## config.mk

```make
export PLATFORM = asap7
export DESIGN_NAME = vga_fb_reader
export DESIGN_NICKNAME = d
export VERILOG_FILES = /design/src/rtl/vga_timing_pkg.sv /design/src/rtl/vga_timing_gen.sv /design/src/rtl/vga_fb_reader.sv
export SDC_FILE = /design/constraint.sdc
export NUM_CORES = 1
export LEC_CHECK = 0
export ABC_AREA = 1
export BUFFER_PORTS_ARGS = -buffer_cell BUFx2_ASAP7_75t_R
export CAP_MARGIN = 10
export CORE_MARGIN = 1.2
export CORE_UTILIZATION = 39
export CORNER = TC
export CTS_BUF_LIST = BUFx16f_ASAP7_75t_R
export DETAILED_ROUTE_END_ITERATION = 8
export MAX_ROUTING_LAYER = M5
export PLACE_DENSITY = 0.64
export SETUP_SLACK_MARGIN = 5.0
export SYNTH_ARGS = -nofsm -noshare
export SYNTH_HDL_FRONTEND = slang
export SYNTH_HIERARCHICAL = 1
export SYNTH_MINIMUM_KEEP_SIZE = 0
export SYNTH_SLANG_ARGS = --single-unit
```

## constraint.sdc

```tcl
# times in ps, capacitances in fF
create_clock -name clock25 -period 920 [get_ports clock25]
set_input_delay 184 -clock clock25 [delete_from_list [all_inputs] [get_ports clock25]]
set_output_delay 184 -clock clock25 [all_outputs]
set_load 2 [all_outputs]
```

## src/rtl/vga_timing_pkg.sv

```systemverilog
// Shared 640x480@60 timing constants and the control-word type that travels
// down the alignment pipe alongside the pixel data.
package vga_timing_pkg;

   localparam int unsigned VGA_H_VISIBLE = 640;
   localparam int unsigned VGA_H_FP      = 16;
   localparam int unsigned VGA_H_SYNC    = 96;
   localparam int unsigned VGA_H_BP      = 48;
   localparam int unsigned VGA_V_VISIBLE = 480;
   localparam int unsigned VGA_V_FP      = 10;
   localparam int unsigned VGA_V_SYNC    = 2;
   localparam int unsigned VGA_V_BP      = 33;

   localparam int unsigned VGA_H_TOTAL = VGA_H_VISIBLE + VGA_H_FP + VGA_H_SYNC + VGA_H_BP;
   localparam int unsigned VGA_V_TOTAL = VGA_V_VISIBLE + VGA_V_FP + VGA_V_SYNC + VGA_V_BP;

   localparam int unsigned VGA_BYTES_PER_LINE = VGA_H_VISIBLE / 8;
   localparam int unsigned VGA_FB_DEPTH       = VGA_BYTES_PER_LINE * VGA_V_VISIBLE;

   localparam int unsigned CNT_W  = 10;
   localparam int unsigned ADDR_W = 16;
   localparam int unsigned RGB_W  = 12;

   // Per-pixel control word: syncs are active-low, first marks pixel (0,0).
   typedef struct packed {
      logic hsync;
      logic vsync;
      logic blank;
      logic first;
   } vid_ctl_t;

   localparam vid_ctl_t CTL_IDLE = '{hsync: 1'b1, vsync: 1'b1, blank: 1'b1, first: 1'b0};

endpackage

```

## src/rtl/vga_timing_gen.sv

```systemverilog
// Free-running h/v raster counters with raw (unregistered) sync/blank decode.
module vga_timing_gen
   import vga_timing_pkg::*;
#(
   parameter int unsigned H_VISIBLE = VGA_H_VISIBLE,
   parameter int unsigned H_FP      = VGA_H_FP,
   parameter int unsigned H_SYNC    = VGA_H_SYNC,
   parameter int unsigned H_BP      = VGA_H_BP,
   parameter int unsigned V_VISIBLE = VGA_V_VISIBLE,
   parameter int unsigned V_FP      = VGA_V_FP,
   parameter int unsigned V_SYNC    = VGA_V_SYNC,
   parameter int unsigned V_BP      = VGA_V_BP
)(
   input  logic             clk,
   input  logic             rst,
   output logic [CNT_W-1:0] h,
   output logic [CNT_W-1:0] v,
   output logic             visible,
   output vid_ctl_t         ctl
);

   localparam int unsigned H_TOTAL = H_VISIBLE + H_FP + H_SYNC + H_BP;
   localparam int unsigned V_TOTAL = V_VISIBLE + V_FP + V_SYNC + V_BP;

   localparam logic [CNT_W-1:0] H_LAST   = CNT_W'(H_TOTAL - 1);
   localparam logic [CNT_W-1:0] V_LAST   = CNT_W'(V_TOTAL - 1);
   localparam logic [CNT_W-1:0] H_VIS    = CNT_W'(H_VISIBLE);
   localparam logic [CNT_W-1:0] V_VIS    = CNT_W'(V_VISIBLE);
   localparam logic [CNT_W-1:0] HS_START = CNT_W'(H_VISIBLE + H_FP);
   localparam logic [CNT_W-1:0] HS_END   = CNT_W'(H_VISIBLE + H_FP + H_SYNC);
   localparam logic [CNT_W-1:0] VS_START = CNT_W'(V_VISIBLE + V_FP);
   localparam logic [CNT_W-1:0] VS_END   = CNT_W'(V_VISIBLE + V_FP + V_SYNC);

   // Raster counters; line wrap and frame wrap land in the same cycle.
   always_ff @(posedge clk or posedge rst) begin
      if (rst) begin
         h <= '0;
         v <= '0;
      end else if (h == H_LAST) begin
         h <= '0;
         if (v == V_LAST) begin
            v <= '0;
         end else begin
            v <= v + 1'b1;
         end
      end else begin
         h <= h + 1'b1;
      end
   end

   // Decode raw timing flags for the current counter position.
   always_comb begin
      ctl       = CTL_IDLE;
      visible   = (h < H_VIS) && (v < V_VIS);
      ctl.hsync = ~((h >= HS_START) && (h < HS_END));
      ctl.vsync = ~((v >= VS_START) && (v < VS_END));
      ctl.blank = ~visible;
      ctl.first = (h == '0) && (v == '0);
   end

endmodule

```

## src/rtl/vga_fb_reader.sv

```systemverilog
// 1-bpp frame-buffer scan-out: fetches one byte per 8 visible pixels,
// serialises leftmost-first and aligns syncs/blank to the pixel stream.
module vga_fb_reader
   import vga_timing_pkg::*;
#(
   parameter int unsigned      H_VISIBLE  = VGA_H_VISIBLE,
   parameter int unsigned      H_FP       = VGA_H_FP,
   parameter int unsigned      H_SYNC     = VGA_H_SYNC,
   parameter int unsigned      H_BP       = VGA_H_BP,
   parameter int unsigned      V_VISIBLE  = VGA_V_VISIBLE,
   parameter int unsigned      V_FP       = VGA_V_FP,
   parameter int unsigned      V_SYNC     = VGA_V_SYNC,
   parameter int unsigned      V_BP       = VGA_V_BP,
   parameter int unsigned      RD_LATENCY = 1,
   parameter logic [RGB_W-1:0] FG_RGB     = 12'hFFF,
   parameter logic [RGB_W-1:0] BG_RGB     = 12'h000
)(
   input  logic              clock25,
   input  logic              reset,
   output logic [ADDR_W-1:0] rd_add,
   output logic              rd_en,
   input  logic [0:7]        rd_data,
   output logic              hsync,
   output logic              vsync,
   output logic [RGB_W-1:0]  rgb,
   output logic              blank,
   output logic              frame_start
);

   localparam int unsigned LAT = RD_LATENCY + 2;

   logic [CNT_W-1:0]  h;
   logic [CNT_W-1:0]  v;
   logic              visible;
   vid_ctl_t          ctl_raw;

   logic              fetch;
   logic [ADDR_W-1:0] v_wide;
   logic [ADDR_W-1:0] line_base;
   logic [ADDR_W-1:0] col;

   logic [RD_LATENCY-1:0] en_pipe;
   logic                  load;
   vid_ctl_t              ctl_pipe [LAT];

   logic [7:0] data_norm;
   logic [7:0] sr;
   logic       pix_bit;

   vga_timing_gen #(
      .H_VISIBLE (H_VISIBLE),
      .H_FP      (H_FP),
      .H_SYNC    (H_SYNC),
      .H_BP      (H_BP),
      .V_VISIBLE (V_VISIBLE),
      .V_FP      (V_FP),
      .V_SYNC    (V_SYNC),
      .V_BP      (V_BP)
   ) u_timing (
      .clk     (clock25),
      .rst     (reset),
      .h       (h),
      .v       (v),
      .visible (visible),
      .ctl     (ctl_raw)
   );

   // Byte address for the current position: v*80 built from two shifts.
   always_comb begin
      fetch     = visible && (h[2:0] == 3'd0);
      v_wide    = ADDR_W'(v);
      line_base = (v_wide << 6) + (v_wide << 4);
      col       = ADDR_W'(h[CNT_W-1:3]);
   end

   // Issue a read at each 8-pixel boundary; address holds through blanking.
   always_ff @(posedge clock25 or posedge reset) begin
      if (reset) begin
         rd_add <= '0;
         rd_en  <= 1'b0;
      end else begin
         rd_en <= fetch;
         if (fetch) begin
            rd_add <= line_base + col;
         end
      end
   end

   // Delay the read strobe to mark the cycle rd_data is valid.
   always_ff @(posedge clock25 or posedge reset) begin
      if (reset) begin
         en_pipe <= '0;
      end else begin
         en_pipe[0] <= rd_en;
         for (int unsigned i = 1; i < RD_LATENCY; i++) begin
            en_pipe[i] <= en_pipe[i-1];
         end
      end
   end

   // Control pipe keeps syncs/blank/frame marker aligned with the pixel.
   always_ff @(posedge clock25 or posedge reset) begin
      if (reset) begin
         for (int unsigned i = 0; i < LAT; i++) begin
            ctl_pipe[i] <= CTL_IDLE;
         end
      end else begin
         ctl_pipe[0] <= ctl_raw;
         for (int unsigned i = 1; i < LAT; i++) begin
            ctl_pipe[i] <= ctl_pipe[i-1];
         end
      end
   end

   // Pixel 0 of a fresh byte bypasses the shifter so the rgb register sees
   // it in the load cycle; the shifter then carries pixels 1..7.
   always_comb begin
      load = en_pipe[RD_LATENCY-1];
      for (int unsigned i = 0; i < 8; i++) begin
         data_norm[i] = rd_data[i];
      end
      pix_bit = load ? data_norm[0] : sr[0];
   end

   // Shift register, leftmost pixel in bit 0.
   always_ff @(posedge clock25 or posedge reset) begin
      if (reset) begin
         sr <= '0;
      end else if (load) begin
         sr <= {1'b0, data_norm[7:1]};
      end else begin
         sr <= {1'b0, sr[7:1]};
      end
   end

   // Registered colour, forced to zero while blanked.
   always_ff @(posedge clock25 or posedge reset) begin
      if (reset) begin
         rgb <= '0;
      end else begin
         rgb <= ctl_pipe[LAT-2].blank ? '0 : (pix_bit ? FG_RGB : BG_RGB);
      end
   end

   assign hsync       = ctl_pipe[LAT-1].hsync;
   assign vsync       = ctl_pipe[LAT-1].vsync;
   assign blank       = ctl_pipe[LAT-1].blank;
   assign frame_start = ctl_pipe[LAT-1].first;

endmodule

```

==> flow_summary.json, run 1 <==
{
  "status": "completed",
  "crit_fanout": 8,
  "synth_top_area_cell": "DFFASRHQNx1",
  "worstMarginPinSlew_ps": 170,
  "diodes": 0,
  "slew_viol_final": 0,
  "cts.sinks": 58,
  "dp_hpwl_um": 689,
  "r2r_end": "rd_add[15]",
  "dr_wl_m4_um": 70,
  "grt_pass1_wl_mm": 1.45,
  "drive_above_1_share_pct": 26.2,
  "postCtsResizedCells": 0,
  "seq_area_frac_synth_pct": 40.8,
  "ant_nets": 0,
  "synth_area_per_cell_um2": 0.135,
  "die_x_um": 14.1,
  "port-buffer-count": 42,
  "worstHoldStart": "ctl_pipe[11]",
  "skew_ps": 4.03,
  "reg2reg_depth": 11,
  "cp.arrival_ps": 492,
  "fin_ws_ps": 449,
  "syn_area_um2": 53.8,
  "clkTransAtPathRegs_ps": 10,
  "hold-worst-slack_ps": 45.0,
  "setup_tns_ps": 0,
  "power_leakage_nw": 51.7,
  "track_usage_pct": 7.36,
  "async_flop_share_pct": 100,
  "fp-row-count": 42,
  "wl_um": 866,
  "cts_buffers": 9,
  "power.density_nw_per_um2": 2530,
  "period_needed_ps": 471,
  "crit_slowest_cell": "FAx1",
  "wl_m2_um": 361,
  "hold_viol_final": 0,
  "critical_path.cell_chain": "INVx1 > NAND2x1 > INVx1 > FAx1 > INVx1 > AOI21x1 > NAND2x1 > OAI21x1 > OAI21x1 > XOR2x2 > AOI21x1",
  "highest_layer": "M5",
  "vias": 3292,
  "areaGrowthSynthToFinish_pct": 18.1,
  "grt_start_max_net_pins": 39,
  "whs_endpoint": "ctl_pipe[7]",
  "vdd_drop_max_mv": 1.21,
  "worstPathRequired_ps": 942,
  "synth_top_area_share_pct": 40.8,
  "drv_cap": 0,
  "grt_pass1_vias": 3041,
  "vias_per_cell": 5.71,
  "core_um2": 132,
  "wl_m3_um": 406,
  "wire_per_inst_um": 1.50,
  "holdCritPathClass": "reg -> reg",
  "clk_latency_ps": 47,
  "synth-main-ff-cell": "DFFASRHQNx1",
  "whs_path_depth": 1,
  "ys_ff_latch": 58,
  "synthTopCellsByArea": "DFFASRHQNx1 41%, INVx1 6.5%, NAND2x1 6.5%, NOR2x1 5.0%, AOI21x1 4.5%",
  "post-route-drc-count": 0,
  "rrSetupSlack_ps": 449,
  "cp-end-kind": "flip-flop",
  "synth_common_cells": "80 x INVx1, 58 x DFFASRHQNx1, 40 x NAND2x1",
  "synthDistinctLibCells": 39,
  "yosysMostFrequentCell": "INVx1",
  "start_kind": "flip-flop",
  "die_area_um2": 200,
  "clk_path_buf_depth": 2,
  "htreeDepth": 3,
  "ios": 43,
  "cts_setup_buffers": 0,
  "drt-initial-drc-count": 70,
  "pre_cts_ws_ps": 449,
  "cp_common_cell": "INVx1",
  "start_util_pct": 40.7,
  "fmax_ghz": 2.12,
  "finalWeightedCongestion": 0.600,
  "setup_viol_count_final": 0,
  "grt_setup_unrepaired": "false",
  "synthCells": 398,
  "cts_tree": "built",
  "finalPower_uw": 161,
  "cts_hold_buf": 0,
  "fin_nets": 501,
  "finalCritPeriodShare_pct": 51.2,
  "chipHeight_um": 14.1,
  "n_fill_cell": 684,
  "ys_warn_count": 33,
  "grt_overflow": 0,
  "max_stage_delay_ps": 93,
  "maxSlewHeadroom_pct": 46.8,
  "dr.pass1.iters": 4,
  "r2r-start": "u_timing/v[3]",
  "path_class": "reg -> reg",
  "clockRootBuffer": "BUFx16f"
}
final cells by class:
| class | count | area (um^2) | share of cell area (%) |
|---|---|---|---|
| multi-input combinational | 229 | 26.0 | 40.9 |
| sequential | 58 | 22.0 | 34.6 |
| inverter | 89 | 4.02 | 6.33 |
| timing repair buffer | 43 | 3.15 | 4.95 |
| clock buffer | 9 | 2.89 | 4.54 |
| tie | 58 | 2.54 | 3.99 |
| tap | 84 | 2.45 | 3.85 |
| clock inverter | 7 | 0.554 | 0.871 |
cell families after synthesis:
kind of cell	share of synthesized area, %
flops	40.8
other cells	0.162
compound gates	14.3
xor+xnor	8.31
simple gates	24.6
fa+ha+maj	1.14
buf+inv	10.7
routing by layer:
layer	up-vias	global-route usage, %
M6	0	-
M4	26	2.15
M1	1299	-
M7	-	-
M2	1853	13.0
M5	0	2.05
M3	114	10.6
report_power, final:
group | switching, mW | internal (mW) | leakage [nW]
logic | 0.00426 | 0.00134 | 37.5
clock network | 0.0390 | 0.0700 | 5.22
registers | 0.0000477 | 0.0464 | 9.06
total | 0.0433 | 0.118 | 51.7
worst max-delay path, delay by kind of cell, from the launching register on:
| kind | cells | cell delay, ps |
|---|---|---|
| simple gates | 2 | 46 |
| fa+ha+maj | 1 | 93 |
| buf+inv | 3 | 129 |
| flops | 1 | 75 |
| xor+xnor | 1 | 30 |
| compound gates | 4 | 72 |
stage by stage:
| step | util (%) | instances | instance area (um^2) |
|---|---|---|---|
| after CTS | 48.1 | 577 | 63.6 |
| after detailed placement | 45.5 | 561 | 60.2 |
| final | 48.1 | 577 | 63.6 |
| after global placement | 45.5 | 561 | 60.2 |
| after global routing | 48.1 | 577 | 63.6 |
| after floorplan | - | 454 | 56.3 |
how the worst max path moves through the flow:
stage	slack [ps]	end	from	depth (start not counted)
after floorplan	492	rd_add[15]	u_timing/v[0]	11
after detailed placement	449	rd_add[15]	u_timing/v[3]	11
after global placement	458	rd_add[15]	u_timing/v[0]	11
after global routing	421	rd_add[15]	u_timing/v[3]	11
after CTS	447	rd_add[15]	u_timing/v[3]	11
final	449	rd_add[15]	u_timing/v[3]	11
placed cells by master, fill, tap and decap left out, types with 12 or more instances in the layout:
cell / instances
AOI21x1: 21
NOR2x1: 31
INVx1: 80
NAND2x1: 40
AND2x2: 18
DFFASRHQNx1: 58
BUFx2: 42
TIEHIx1: 58
AO21x1: 14
XOR2x2: 13
INVx2: 12
OAI21x1: 17
registers in the layout, summed over array words and instances (netlist names):
register,cells
rd_en,1
u_timing/v,10
rd_add,16
hsync,1
ctl_pipe,8
u_timing/h,10
blank,1
sr,7
en_pipe,1
rgb,1
vsync,1
frame_start,1
No activity file was read; power rests on OpenSTA's default activity.
==> run 2, diff against run 1 <==
clock period = 490 ps   (was 920 ps; I/O delays follow)
==> run 2 against run 1 <==
  * Critical path depth stayed put
  * Maximum frequency is 2.3% higher
  * Setup slack lost 420 ps
  * Total power is 92% higher
  * Non-clock buffer count rose by 3
  * Count of clock-buffer cells in the layout is the same
  * Sequential power up 88%
  * Cell count is 0.52% higher
  * Sequential share of layout area shrank 0.20 points
  * Highest routed layer unchanged
==> flow_summary.json, run 2 (synthesis gave the netlist of run 1 again) <==
{
  "status": "completed",
  "dp_hpwl_um": 683,
  "drive_above_1_share_pct": 26.6,
  "slew_viol_final": 0,
  "cts_tree": "built",
  "wl_um": 875,
  "layout_common_cells": "80 x INVx1, 58 x DFFASRHQNx1, 58 x TIEHIx1, 42 x BUFx2, 40 x NAND2x1",
  "cts_setup_buffers": 0,
  "drv_cap": 0,
  "grt_pass1_wl_mm": 1.46,
  "cts_buffers": 9,
  "setup_viol_count_final": 0,
  "grt_setup_unrepaired": "false",
  "finalWeightedCongestion": 0.627,
  "clk_latency_ps": 47,
  "core_um2": 132,
  "cts_hold_buf": 0,
  "skew_ps": 3.97,
  "drt-initial-drc-count": 52,
  "hold_viol_final": 0,
  "maxSlewHeadroom_pct": 43.3,
  "fin_ws_ps": 29.8,
  "power_leakage_nw": 52.5,
  "reg2reg_depth": 11,
  "finalCritPeriodShare_pct": 93.9,
  "grt_pass1_vias": 3075,
  "vias_per_cell": 5.67,
  "grt_start_max_net_pins": 39,
  "crit_fanout": 7,
  "ant_nets": 0,
  "reg_top3": "rd_add: 16 flops, u_timing/h: 10 flops, u_timing/v: 10 flops",
  "n_fill_cell": 681,
  "vdd_drop_max_mv": 2.23,
  "start_kind": "flip-flop",
  "vias": 3289,
  "setup_tns_ps": 0,
  "grt_overflow": 0,
  "worstHoldStart": "ctl_pipe[11]",
  "wire_per_inst_um": 1.51,
  "power.density_nw_per_um2": 4820,
  "holdCritPathClass": "reg -> reg",
  "r2r_end": "rd_add[13]",
  "cts.sinks": 58,
  "chipHeight_um": 14.1,
  "worstMarginPinSlew_ps": 181,
  "die_area_um2": 200,
  "fp-row-count": 42,
  "postCtsResizedCells": 0,
  "ios": 43,
  "track_usage_pct": 7.43,
  "die_x_um": 14.1,
  "clkTransAtPathRegs_ps": 11,
  "final_util_pct": 48.4,
  "port-buffer-count": 42,
  "start_util_pct": 40.7,
  "diodes": 0,
  "largest_register_ff_count": 16,
  "cp.arrival_ps": 484,
  "path_class": "reg -> reg",
  "dr.pass1.iters": 3,
  "hold-worst-slack_ps": 44.3,
  "cp-end-kind": "flip-flop",
  "fmax_ghz": 2.17,
  "final_common_cell": "INVx1",
  "r2r-start": "u_timing/v[0]",
  "post-route-drc-count": 0,
  "period_needed_ps": 460,
  "pre_cts_ws_ps": 27.8,
  "areaGrowthSynthToFinish_pct": 18.8,
  "fin_nets": 504,
  "regMostFlops": "rd_add",
  "htreeDepth": 3,
  "worstPathRequired_ps": 514,
  "clockRootBuffer": "BUFx16f",
  "clk_path_buf_depth": 2,
  "rrSetupSlack_ps": 30,
  "whs_path_depth": 1,
  "whs_endpoint": "ctl_pipe[7]",
  "finalPower_uw": 308
}
==> run 2: changes by cell type in the layout (fill, tap and decap cells not counted), sizes merged <==
cell / previous run / this run
BUF: 52 / 55
==> run 2: metrics by stage <==
step / cells / instance area (um^2)
after CTS: 580 / 64.0
after global placement: 564 / 60.4
after global routing: 580 / 64.0
final: 580 / 64.0
after floorplan: 454 / 56.3
after detailed placement: 564 / 60.4
==> run 2: cell type report <==
| class | count | area, um^2 | area share, % |
|---|---|---|---|
| Tie cell | 58 | 2.54 | 3.97 |
| Tap cell | 84 | 2.45 | 3.83 |
| Inverter | 89 | 4.02 | 6.29 |
| Clock inverter | 7 | 0.656 | 1.03 |
| Multi-Input combinational cell | 229 | 26.0 | 40.7 |
| Clock buffer | 9 | 2.89 | 4.51 |
| Timing Repair Buffer | 46 | 3.41 | 5.33 |
| Sequential cell | 58 | 22.0 | 34.4 |
==> run 2: how the worst max path moves through the flow <==
stage | to | slack (ps) | start
6_report | rd_add[13] | 30 | u_timing/v[0]
5_1_grt | rd_add[13] | 6 | u_timing/v[0]
4_1_cts | rd_add[13] | 25 | u_timing/v[0]
3_5_place_dp | rd_add[13] | 28 | u_timing/v[0]
3_3_place_gp | rd_add[13] | 35 | u_timing/v[0]
2_1_floorplan | rd_add[15] | 62 | u_timing/v[0]
==> run 2: layer usage <==
metal	vias up	track usage [%]	wire length [um]
M7	-	-	0
M6	0	-	0
M5	0	1.59	25
M4	30	2.27	78
M3	141	10.6	412
M2	1813	13.5	359
M1	1305	-	-
==> run 2: power breakdown <==
| part | internal, mW | switching, mW |
|---|---|---|
| clock network | 0.133 | 0.0772 |
| logic | 0.00252 | 0.00813 |
| registers | 0.0870 | 0.0000880 |
==> run 2: worst max-delay path: stages, from the launching register on <==
cell	delay, ps
DFFASRHQNx1	73
INVx1	42
INVx1	23
FAx1	108
FAx1	57
INVx1	21
OAI21x1	15
NOR2x1	17
OAI21x1	25
OAI21x1	15
XOR2x2	28
AOI21x1	12
